File: src/rtl/constraint_sampler_pkg.sv
// Shared types and constants for the constraint sampler controller and its LFSR.
package constraint_sampler_pkg;

  typedef enum logic [1:0] {
    ST_IDLE = 2'd0,
    ST_GEN  = 2'd1,
    ST_HOLD = 2'd2,
    ST_DONE = 2'd3
  } sampler_state_t;

  // Galois taps for x^64 + x^63 + x^61 + x^60 + 1, right-shifting form.
  localparam logic [63:0] LFSR_POLY     = 64'hD800_0000_0000_0000;
  localparam logic [63:0] LFSR_ZERO_SUB = 64'h1;

endpackage

File: src/rtl/sampler_lfsr64.sv
// 64-bit Galois LFSR candidate source; a zero seed is replaced so the register never holds zero.
module sampler_lfsr64
  import constraint_sampler_pkg::*;
(
  input  logic        clk,
  input  logic        rst,
  input  logic        load,
  input  logic [63:0] seed,
  input  logic        adv,
  output logic [63:0] state
);

  logic [63:0] next_state;

  always_comb begin
    next_state = {1'b0, state[63:1]} ^ (state[0] ? LFSR_POLY : 64'h0);
  end

  always_ff @(posedge clk) begin
    if (rst) begin
      state <= LFSR_ZERO_SUB;
    end else if (load) begin
      state <= (seed == 64'h0) ? LFSR_ZERO_SUB : seed;
    end else if (adv) begin
      state <= next_state;
    end
  end

endmodule

File: src/rtl/constraint_sampler_ctrl.sv
// Drives a constraint checker with LFSR candidates and streams accepted ones out over valid/ready.
// Optional run statistics (tried_cnt) are built only when CONSTRAINT_SAMPLER_STATS_EN is defined.
module constraint_sampler_ctrl
  import constraint_sampler_pkg::*;
#(
  parameter int VEC_W     = 64,
  parameter int MAX_TRIES = 1024,
  parameter int TRY_W     = 16
) (
  input  logic             clk,
  input  logic             rst,
  input  logic             start,
  input  logic [63:0]      seed,
  input  logic [15:0]      req_count,
  output logic [VEC_W-1:0] cand_o,
  input  logic             chk_i,
  output logic             sample_valid,
  input  logic             sample_ready,
  output logic [VEC_W-1:0] sample_data,
  output logic             busy,
  output logic             done,
  output logic             timeout,
  output logic [15:0]      accepted_cnt,
  output logic [TRY_W-1:0] tried_cnt
);

  sampler_state_t state, next;

  logic [63:0]      lfsr_state;
  logic             lfsr_load, lfsr_adv;
  logic             run_start, hit, miss, handshake, to_flag;
  logic [15:0]      req_q;
  logic [TRY_W-1:0] try_cnt;

  sampler_lfsr64 u_lfsr (
    .clk   (clk),
    .rst   (rst),
    .load  (lfsr_load),
    .seed  (seed),
    .adv   (lfsr_adv),
    .state (lfsr_state)
  );

  assign cand_o = lfsr_state[VEC_W-1:0];
  assign busy   = (state == ST_GEN) || (state == ST_HOLD);
  assign done   = (state == ST_DONE);

  always_ff @(posedge clk) begin
    if (rst) state <= ST_IDLE;
    else     state <= next;
  end

  always_comb begin
    next      = state;
    lfsr_load = 1'b0;
    lfsr_adv  = 1'b0;
    run_start = 1'b0;
    hit       = 1'b0;
    miss      = 1'b0;
    handshake = 1'b0;
    to_flag   = 1'b0;
    case (state)
      ST_IDLE: begin
        if (start) begin
          lfsr_load = 1'b1;
          run_start = 1'b1;
          next      = (req_count == 16'd0) ? ST_DONE : ST_GEN;
        end
      end
      ST_GEN: begin
        // A hit on the last allowed try takes priority over the timeout.
        if (chk_i) begin
          hit  = 1'b1;
          next = ST_HOLD;
        end else begin
          miss     = 1'b1;
          lfsr_adv = 1'b1;
          if (try_cnt == TRY_W'(MAX_TRIES - 1)) begin
            to_flag = 1'b1;
            next    = ST_DONE;
          end
        end
      end
      ST_HOLD: begin
        if (sample_ready) begin
          handshake = 1'b1;
          lfsr_adv  = 1'b1;
          next      = (accepted_cnt + 16'd1 == req_q) ? ST_DONE : ST_GEN;
        end
      end
      ST_DONE: next = ST_IDLE;
      default: next = ST_IDLE;
    endcase
  end

  always_ff @(posedge clk) begin
    if (rst) begin
      req_q        <= '0;
      try_cnt      <= '0;
      accepted_cnt <= '0;
      timeout      <= 1'b0;
      sample_valid <= 1'b0;
      sample_data  <= '0;
    end else begin
      if (run_start) begin
        req_q        <= req_count;
        try_cnt      <= '0;
        accepted_cnt <= '0;
        timeout      <= 1'b0;
      end
      if (hit) begin
        sample_data  <= cand_o;
        sample_valid <= 1'b1;
      end
      if (miss) begin
        try_cnt <= try_cnt + 1'b1;
        if (to_flag) timeout <= 1'b1;
      end
      if (handshake) begin
        sample_valid <= 1'b0;
        accepted_cnt <= accepted_cnt + 16'd1;
        try_cnt      <= '0;
      end
    end
  end

`ifdef CONSTRAINT_SAMPLER_STATS_EN
  logic [TRY_W-1:0] tried_q;

  function automatic logic [TRY_W-1:0] sat_inc(input logic [TRY_W-1:0] v);
    return (&v) ? v : v + 1'b1;
  endfunction

  always_ff @(posedge clk) begin
    if (rst)               tried_q <= '0;
    else if (run_start)    tried_q <= '0;
    else if (hit || miss)  tried_q <= sat_inc(tried_q);
  end

  assign tried_cnt = tried_q;
`else
  assign tried_cnt = '0;
`endif

endmodule
File: config.mk
export PLATFORM = ihp-sg13g2
export DESIGN_NAME = constraint_sampler_ctrl
export DESIGN_NICKNAME = d
export VERILOG_FILES = /design/src/rtl/constraint_sampler_pkg.sv /design/src/rtl/sampler_lfsr64.sv /design/src/rtl/constraint_sampler_ctrl.sv
export SDC_FILE = /design/constraint.sdc
export NUM_CORES = 1
export LEC_CHECK = 0
export ABC_AREA = 1
export BUFFER_PORTS_ARGS = -buffer_cell sg13g2_buf_2
export CORE_MARGIN = 22
export CORE_UTILIZATION = 45
export DETAILED_ROUTE_END_ITERATION = 8
export PLACE_DENSITY_LB_ADDON = 0.08
export SETUP_SLACK_MARGIN = 0.5
export SYNTH_ARGS = -nofsm -noshare
export SYNTH_HDL_FRONTEND = slang
export SYNTH_SLANG_ARGS = --single-unit
File: constraint.sdc
create_clock -name clk -period 1.66 [get_ports clk]
set_input_delay 0 -clock clk [delete_from_list [all_inputs] [get_ports clk]]
set_output_delay 0 -clock clk [all_outputs]
set_load 0.01 [all_outputs]
==> results.py, run 1 <==
metrics = {
    "worst_setup_path": {
        "setup.worst_path.class": "register to register",
        "critPathArrivalTime_ps": 1990,
        "worst_ep_required_time_ps": 1900,
        "cp_max_fo": 3,
        "start_kind": "register",
        "setup.worst_path.end_class": "register",
    },
    "synthesis": {
        "synthCells": 1066,
        "netlist_area_um2": 16200,
        "synth_cell_types": 27,
        "yosys_warnings": 1,
        "avgSynthCellArea_um2": 15.2,
        "synth_seq_area_share_pct": 54.4,
        "synth_seq_cells": 180,
    },
    "place": {
        "hpwl_um": 32400,
        "portBuffers": 232,
        "gp_congestion": 0.578,
        "dp_cells": 1539,
        "postPlaceCellArea_um2": 20100,
    },
    "clock_network": {
        "root_buffer": "buf_8",
        "htreeDepth": 5,
        "clk_pin_slew_ps": 30,
        "cts.path.max_buffers": 3,
        "numCtsBuffers": 49,
        "tritoncts": "built",
        "cts.sinks": 180,
        "insertion_delay_ps": 370,
    },
    "worst_hold_path": {
        "min_path_type": "input pin to register",
    },
    "routing": {
        "drc": 0,
        "drtAntennaViolNets": 0,
        "dr.pass1.iters": 5,
        "top_layer_used": "Metal4",
        "dr_wl_metal4_um": 1560,
        "drt_iter0_drc": 532,
        "wl_metal2_um": 23300,
        "vias": 9295,
        "via_per_inst": 5.28,
        "wl_metal3_um": 19200,
        "wl_per_cell_um": 25.0,
        "routed_wl_um": 44100,
    },
    "timing": {
        "period_share_pct": 105,
        "min_period_ps": 1740,
        "slew_viol_final": 0,
        "drv_fanout": 1,
        "holdWs_ps": 192,
        "fin_ws_ps": -84.6,
        "fin_tns_setup_ps": -84.6,
        "max_slew_margin_pct": 87.9,
        "hold_viol_final": 0,
        "skew_ps": 4.72,
        "finalSetupViolCount": 1,
        "maxClockFrequency_mhz": 573,
        "worst_pin_slew_ps": 305,
        "rsz0062_at_grt": "yes",
    },
    "cells_and_area": {
        "design_area_um2": 25700,
        "diodes": 0,
        "num-nets-final": 1835,
        "area.growth.synth_to_final_pct": 58.7,
        "drive_above_1_share_pct": 27.0,
        "final_cells": 1760,
    },
    "die": {
        "fp.dieH_um": 234,
        "num_rows": 50,
        "die_w_um": 234,
        "start_util_pct": 45.2,
        "core_um2": 35800,
        "tapCellCount": 0,
        "num_io_pins": 249,
        "dieArea_um2": 54700,
    },
    "power": {
        "peakVddDrop_mv": 9.61,
        "finalPower_mw": 13.8,
        "p_per_area_nw_per_um2": 535,
        "p_leak_nw": 864,
    },
    "global_route": {
        "grt_usage_pct": 10.4,
        "grt_max_degree": 17,
        "antenna_found_initial": 0,
        "grt_pass1_vias": 9341,
        "grt_pass1_wl_um": 65200,
        "grt-ovfl-total": 0,
    },
    "status": {
        "outcome": "finished, violations left",
        "violations": "fanout limit, setup timing",
    },
    "run": {
        "drv_cap": 0,
    },
}
cells in the final DEF, fill, tap and decap left out, types with 16 or more instances in the layout:
cell type / synthesis / routed
o21ai_1: 152 / 152
a21oi_2: 1 / 22
nor2_1: 84 / 71
tiehi: 1 / 180
nand2_1: 74 / 51
buf_1: 86 / 104
inv_1: 129 / 128
buf_8: 1 / 65
nor4_1: 20 / 20
tielo: 1 / 16
buf_16: 1 / 48
dlygate4sd3_1: 0 / 85
nand3_1: 21 / 21
buf_2: 0 / 260
nand2_2: 3 / 26
a21oi_1: 230 / 209
dfrbpq_1: 180 / 174
power breakdown:
| group | switching [mW] | internal [mW] |
|---|---|---|
| combinational | 1.24 | 1.48 |
| sequential | 0.263 | 6.49 |
| clock | 1.42 | 2.88 |
| total | 2.92 | 10.9 |
routing by layer:
metal / GRT usage, % / vias to the layer above
Metal5: 0 / -
Metal4: 0.161 / 0
Metal3: 16.3 / 263
Metal2: 26.2 / 4133
Metal1: - / 4899
state kept, by name (all words and copies together) (netlist names):
| name | cells |
|---|---|
| accepted_cnt | 16 |
| state | 2 |
| sample_data | 64 |
| req_q | 16 |
| timeout | 1 |
| sample_valid | 1 |
| try_cnt | 16 |
| u_lfsr.state | 64 |
cells in the mapped netlist:
cell type / count / area share, %
and2_1: 2 / 0.11
nor2b_1: 14 / 0.78
a22oi_1: 10 / 0.67
buf_16: 1 / 0.28
nor2b_2: 1 / 0.078
and3_1: 2 / 0.16
nand2_1: 74 / 3.3
nor2_1: 84 / 3.8
nand3_1: 21 / 1.2
inv_1: 129 / 4.3
nand2_2: 3 / 0.20
tielo: 1 / 0.045
a21oi_2: 1 / 0.090
nor2_2: 1 / 0.067
tiehi: 1 / 0.045
buf_1: 86 / 3.9
a21oi_1: 230 / 13
nand4_1: 11 / 0.74
nor4_1: 20 / 1.3
nor3_1: 12 / 0.67
o21ai_1: 152 / 8.5
xnor2_1: 14 / 1.3
dfrbpq_1: 180 / 54
buf_8: 1 / 0.15
nor3_2: 3 / 0.30
xor2_1: 4 / 0.36
nand2b_1: 8 / 0.45
cells by family (layout without fill, tap and decap cells):
family	Yosys count	in the layout	synth area share [%]
other	2	196	0.0895
DFF	180	180	54.4
and+or+nand+nor	256	256	13.2
AOI/OAI and AO/OA	393	393	22.1
buffers and inverters	217	717	8.61
xor gates and xnor gates	18	18	1.61
worst max-delay path, stage by stage, from the launching register on:
cell and delay [ps]:
dfrbpq_2 190, nand3_1 130, nor3_2 140, nand4_1 110
buf_2 110, nor3_2 90, buf_2 110, buf_8 70
nand2_2 40, xor2_1 120, xor2_1 130, nand3_1 110
nor2b_2 70, nand3_1 110, a21oi_2 70
area by class of cell:
type,instances,area [µm²]
clock buffer,49,1500
clock inverter,12,65.3
fill,1609,10100
inverter,129,751
multi-input combinational,667,6250
sequential,180,8830
tie,196,1420
timing repair buffer,527,6910
worst paths after layout:
path	from	endpoint	slack [ps]	depth (start not counted)
max	accepted_cnt[0]$_SDFFE_PP0P_	state[1]$_SDFFE_PP0P_	-80	14
min	req_count[12]	req_q[12]$_SDFFE_PP0P_	190	4
max reg2reg	accepted_cnt[0]$_SDFFE_PP0P_	state[1]$_SDFFE_PP0P_	-80	14
min reg2reg	sample_data[3]$_SDFFE_PP0P_	sample_data[3]$_SDFFE_PP0P_	280	2
timing repair:
action	CTS	global route
setup buffers	52	23
gates cloned	0	0
hold buffers	85	0
resized for setup	194	87
setup endpoints to repair	161	147
endpoints found under the hold margin	93	0
pin swaps	31	32
stage by stage:
stage	utilization (%)	setup WS, ps
5_1_grt	71.8	-236
3_3_place_gp	56.2	-22.4
2_1_floorplan	-	-23.5
3_5_place_dp	56.2	-64.2
4_1_cts	69.6	-36.3
6_report	71.8	-84.6
(Power assumes the default switching activity.)
==> inputs of run 2 (changes only) <==
==> constraint.sdc (replaced) <==
create_clock -name clk -period 1.66 [get_ports clk]
set_input_delay 0.249 -clock clk [delete_from_list [all_inputs] [get_ports clk]]
set_output_delay 0.249 -clock clk [all_outputs]
set_load 0.01 [all_outputs]
==> results.py, run 2 (synthesized netlist as in run 1, its figures left out) <==
metrics = {
    "status": {
        "outcome": "finished, violations left",
        "violations": "fanout limit, setup timing",
    },
    "place": {
        "portBuffers": 232,
        "hpwl_um": 32200,
        "postPlaceCellArea_um2": 20400,
        "gp_congestion": 0.573,
    },
    "die": {
        "num_io_pins": 249,
        "dieArea_um2": 54700,
        "start_util_pct": 45.2,
        "core_um2": 35800,
        "fp.dieH_um": 234,
        "die_w_um": 234,
        "tapCellCount": 0,
        "num_rows": 50,
    },
    "timing": {
        "min_period_ps": 1820,
        "slew_viol_final": 0,
        "hold_viol_final": 0,
        "worst_pin_slew_ps": 267,
        "maxClockFrequency_mhz": 548,
        "finalSetupViolCount": 3,
        "holdWs_ps": 68.3,
        "fin_ws_ps": -164,
        "period_share_pct": 110,
        "max_slew_margin_pct": 89.4,
        "drv_fanout": 1,
        "rsz0062_at_grt": "yes",
        "skew_ps": 5.41,
    },
    "cells_and_area": {
        "design_area_um2": 25800,
        "reg_top3": "sample_data (64), u_lfsr.state (64)",
        "diodes": 0,
        "fillers": 1588,
        "layout_common_cells": "274 x buf_2, 209 x a21oi_1, 180 x tiehi",
        "area.growth.synth_to_final_pct": 59.2,
        "layout_commonest_cell": "buf_2",
        "drive_above_1_share_pct": 30.3,
        "num-nets-final": 1812,
    },
    "clock_network": {
        "hold_buffers": 0,
        "cts.path.max_buffers": 3,
        "cts.sinks": 180,
        "numCtsBuffers": 49,
        "htreeDepth": 5,
        "insertion_delay_ps": 370,
        "tritoncts": "built",
        "clk_pin_slew_ps": 30,
        "root_buffer": "buf_8",
    },
    "worst_setup_path": {
        "slowest_delay_ps": 190,
        "worst_ep_required_time_ps": 1910,
        "cp_max_fo": 3,
        "start_kind": "register",
        "cp_top_family": "simple AND/OR/NAND/NOR gates",
        "critPathSlowestCell": "dfrbpq_2",
        "setup.worst_path.class": "register to register",
        "critPathArrivalTime_ps": 2070,
        "crit_chain": "nand3_1, nor3_2, nand4_1, nor3_2, buf_1, nand3_1, nor3_2, xnor2_1, xor2_1, nand3_1, a21oi_2",
        "setup.worst_path.end_class": "register",
        "path_buf_inv": 1,
    },
    "global_route": {
        "grt_pass1_wl_um": 62900,
        "antenna_found_initial": 0,
        "grt_pass1_vias": 9167,
        "grt-ovfl-total": 0,
        "grt_max_degree": 17,
        "grt_usage_pct": 10.0,
    },
    "run": {
        "drv_cap": 0,
    },
    "routing": {
        "dr.pass1.iters": 5,
        "drt_iter0_drc": 557,
        "drtAntennaViolNets": 0,
        "routed_wl_um": 44200,
        "drc": 0,
        "wl_per_cell_um": 25.4,
        "via_per_inst": 5.30,
        "vias": 9210,
    },
    "power": {
        "p_leak_nw": 872,
        "peakVddDrop_mv": 6.80,
        "finalPower_mw": 13.8,
        "p_per_area_nw_per_um2": 537,
    },
    "worst_hold_path": {
        "min_path_type": "input pin to register",
    },
}
==> run 2: worst register-to-register path, delay by kind of cell, from the launching register on <==
family                    cells  stage delay, ps
and+or+nand+nor               7            1030
xor gates and xnor gates      2             320
DFF                           1             190
buffers and inverters         1              90
AOI/OAI and AO/OA             1              70
==> run 2: area by class of cell <==
| cell class | count | area [µm²] | share of cell area [%] |
|---|---|---|---|
| flip-flops and latches | 180 | 8830 | 34.2 |
| clock inverters | 12 | 65.3 | 0.253 |
| multi-input cells | 667 | 6330 | 24.5 |
| clock buffers | 49 | 1500 | 5.83 |
| repair buffers | 504 | 6850 | 26.6 |
| tie cells | 196 | 1420 | 5.51 |
| inverters | 129 | 809 | 3.14 |
==> run 2: power breakdown <==
group	switching, mW	total, mW	internal (mW)
combinational	1.28	2.81	1.54
sequential	0.260	6.75	6.49
clock	1.40	4.28	2.88
==> run 2: path summary, 6_finish.rpt <==
kind | startpoint | endpoint | slack, ps | cells past startpoint
hold / removal | req_count[13] | req_q[13]$_SDFFE_PP0P_ | 70 | 3
setup reg to reg | accepted_cnt[1]$_SDFFE_PP0P_ | state[1]$_SDFFE_PP0P_ | -160 | 11
hold reg to reg | sample_data[60]$_SDFFE_PP0P_ | sample_data[60]$_SDFFE_PP0P_ | 290 | 2
setup / recovery | accepted_cnt[1]$_SDFFE_PP0P_ | state[1]$_SDFFE_PP0P_ | -160 | 11
==> run 2: metal layers <==
layer | wire length, µm | vias to the layer above | GRT usage, % | share of wire [%]
Metal5 | 9 | - | 0 | 0.020
Metal3 | 19200 | 254 | 16.0 | 43
Metal1 | - | 4854 | - | -
Metal4 | 1460 | 2 | 0.0643 | 3.3
Metal2 | 23500 | 4100 | 25.0 | 53
==> run 2: timing repair <==
item                                    in CTS  in global routing
pin swaps                                   33                 68
setup buffers                               89                 47
endpoints found under the setup margin     162                142
resized for setup                          152                183
==> run 2: metrics by stage <==
stage               setup slack [ps]  cells  setup TNS, ps  util, %
floorplan                      -23.5   1260          -23.5        -
global placement                11.1   1538              0     56.9
detailed placement             -77.5   1540           -673     57.0
CTS                            -30.9   1690          -34.2     66.5
global route                    -278   1737          -1200     72.0
finish                          -164   1737           -333     72.0
==> inputs of run 3 (changes only) <==
Settings changed: REMOVE_ABC_BUFFERS set to 1.
==> results.py, run 3 (synthesized netlist as in run 1, its figures left out) <==
metrics = {
    "global_route": {
        "grt_max_degree": 17,
        "grt-ovfl-total": 0,
        "grt_pass1_vias": 8990,
        "grt_pass1_wl_um": 61500,
        "antenna_found_initial": 0,
        "grt_usage_pct": 9.75,
    },
    "clock_network": {
        "hold_buffers": 0,
        "root_buffer": "buf_8",
        "numCtsBuffers": 49,
        "clk_pin_slew_ps": 30,
        "insertion_delay_ps": 370,
        "htreeDepth": 5,
        "cts.path.max_buffers": 3,
        "cts.sinks": 180,
        "tritoncts": "built",
    },
    "cells_and_area": {
        "final_util_pct": 71.8,
        "num-nets-final": 1784,
        "layout_commonest_cell": "buf_2",
        "layout_common_cells": "267 x buf_2, 207 x a21oi_1, 180 x tiehi",
        "reg_top3": "sample_data (64), u_lfsr.state (64)",
        "drive_above_1_share_pct": 29.7,
        "fillers": 1661,
        "multi_input_area_um2": 6290,
        "register_area_um2": 8830,
        "diodes": 0,
        "area.growth.synth_to_final_pct": 58.7,
    },
    "worst_hold_path": {
        "min_to": "req_q[11]$_SDFFE_PP0P_",
        "hold_depth": 3,
        "hp-start": "req_count[11]",
        "min_path_type": "input pin to register",
    },
    "worst_setup_path": {
        "worst_ep_required_time_ps": 1910,
        "start_kind": "register",
        "timing.rr.end": "state[1]$_SDFFE_PP0P_",
        "rr_worst_depth": 13,
        "setup.worst_path.end_class": "register",
        "reg2reg_slack_ps": -10,
        "worstReg2RegStart": "accepted_cnt[2]$_SDFFE_PP0P_",
        "cp_max_fo": 4,
        "setup.worst_path.class": "register to register",
        "critPathArrivalTime_ps": 1920,
    },
    "place": {
        "portBuffers": 232,
        "hpwl_um": 31800,
        "gp_congestion": 0.575,
    },
    "die": {
        "tapCellCount": 0,
        "dieArea_um2": 54700,
        "num_io_pins": 249,
        "start_util_pct": 45.2,
        "fp.dieH_um": 234,
        "num_rows": 50,
        "die_w_um": 234,
        "core_um2": 35800,
    },
    "routing": {
        "routed_wl_um": 42900,
        "drt_iter0_drc": 466,
        "drc": 0,
        "dr_wl_metal4_um": 795,
        "wl_per_cell_um": 25.1,
        "wl_metal2_um": 23500,
        "wl_metal3_um": 18600,
        "vias": 9056,
        "via_per_inst": 5.30,
        "dr.pass1.iters": 5,
        "drtAntennaViolNets": 0,
    },
    "timing": {
        "fin_ws_ps": -15.0,
        "slew_viol_final": 0,
        "period_share_pct": 101,
        "fin_tns_setup_ps": -15.0,
        "skew_ps": 5.78,
        "min_period_ps": 1670,
        "hold_viol_final": 0,
        "drv_fanout": 1,
        "maxClockFrequency_mhz": 597,
        "rsz0062_at_grt": "yes",
        "finalSetupViolCount": 1,
        "worst_pin_slew_ps": 318,
        "max_slew_margin_pct": 87.3,
    },
    "status": {
        "violations": "fanout limit, setup timing",
        "outcome": "finished, violations left",
    },
    "power": {
        "p_leak_nw": 866,
        "peakVddDrop_mv": 11.3,
        "p_per_area_nw_per_um2": 543,
    },
    "run": {
        "drv_cap": 0,
    },
}
==> run 3: how the worst max path moves through the flow <==
stage / from / endpoint / slack, ps / depth (start not counted)
floorplan: state[1]$_SDFFE_PP0P_ / u_lfsr.state[0]$_SDFFE_PP1P_ / -4150 / 9
global placement: accepted_cnt[2]$_SDFFE_PP0P_ / state[1]$_SDFFE_PP0P_ / -9 / 12
detailed placement: accepted_cnt[1]$_SDFFE_PP0P_ / state[1]$_SDFFE_PP0P_ / -30 / 12
CTS: accepted_cnt[1]$_SDFFE_PP0P_ / state[1]$_SDFFE_PP0P_ / -1 / 10
global route: accepted_cnt[0]$_SDFFE_PP0P_ / state[1]$_SDFFE_PP0P_ / -170 / 17
finish: accepted_cnt[2]$_SDFFE_PP0P_ / state[1]$_SDFFE_PP0P_ / -10 / 13
==> run 3: per-layer routing <==
metal / GRT usage, % / share of wire (%) / up-vias
Metal1: - / - / 4793
Metal5: 0 / 0 / -
Metal4: 0 / 1.9 / 0
Metal3: 15.5 / 43 / 180
Metal2: 24.4 / 55 / 4083
==> run 3: metrics by stage <==
| stage | hold slack (ps) | power [mW] | area, µm² | instances | worst slack (ps) |
|---|---|---|---|---|---|
| 6_report | 56.1 | 14.0 | 25700 | 1709 | -15.0 |
| 5_1_grt | 24.5 | 14.5 | 25700 | 1709 | -169 |
| 4_1_cts | 26.4 | 13.3 | 23400 | 1657 | -1.06 |
| 3_5_place_dp | 280 | 8.49 | 20200 | 1538 | -32.6 |
| 3_3_place_gp | 276 | 8.46 | 20200 | 1538 | -9.44 |
| 2_1_floorplan | 265 | 7.64 | 16900 | 1172 | -4150 |
==> run 3: where the power goes <==
part / switching (mW) / internal [mW]
clock network: 1.43 / 2.88
registers: 0.253 / 6.49
logic: 1.28 / 1.63
==> run 3: area by class of cell <==
cell class / instances / area share [%]
clock inverter: 12 / 0.254
tie: 196 / 5.53
clock buffer: 49 / 5.85
inverter: 129 / 2.97
multi-input combinational: 667 / 24.5
timing repair buffer: 476 / 26.6
sequential: 180 / 34.3
==> run 3: critical path: stages (launching register included) <==
cell      delay (ps)
dfrbpq_1         180
nand3_1          130
nor3_2           120
nand4_1          170
nor3_2           150
nand3_1          170
buf_1            110
nand2_1           60
nand3_1           70
nand2_1           50
nand3_1          100
nor2b_2           60
nand3_1          120
a21oi_2           70
==> run 3: repair_timing <==
item / in CTS / in global routing
endpoints found under the hold margin: 0 / 0
pin swaps: 22 / 62
gates resized for setup: 180 / 200
setup buffers: 58 / 52
setup endpoints to repair: 146 / 140
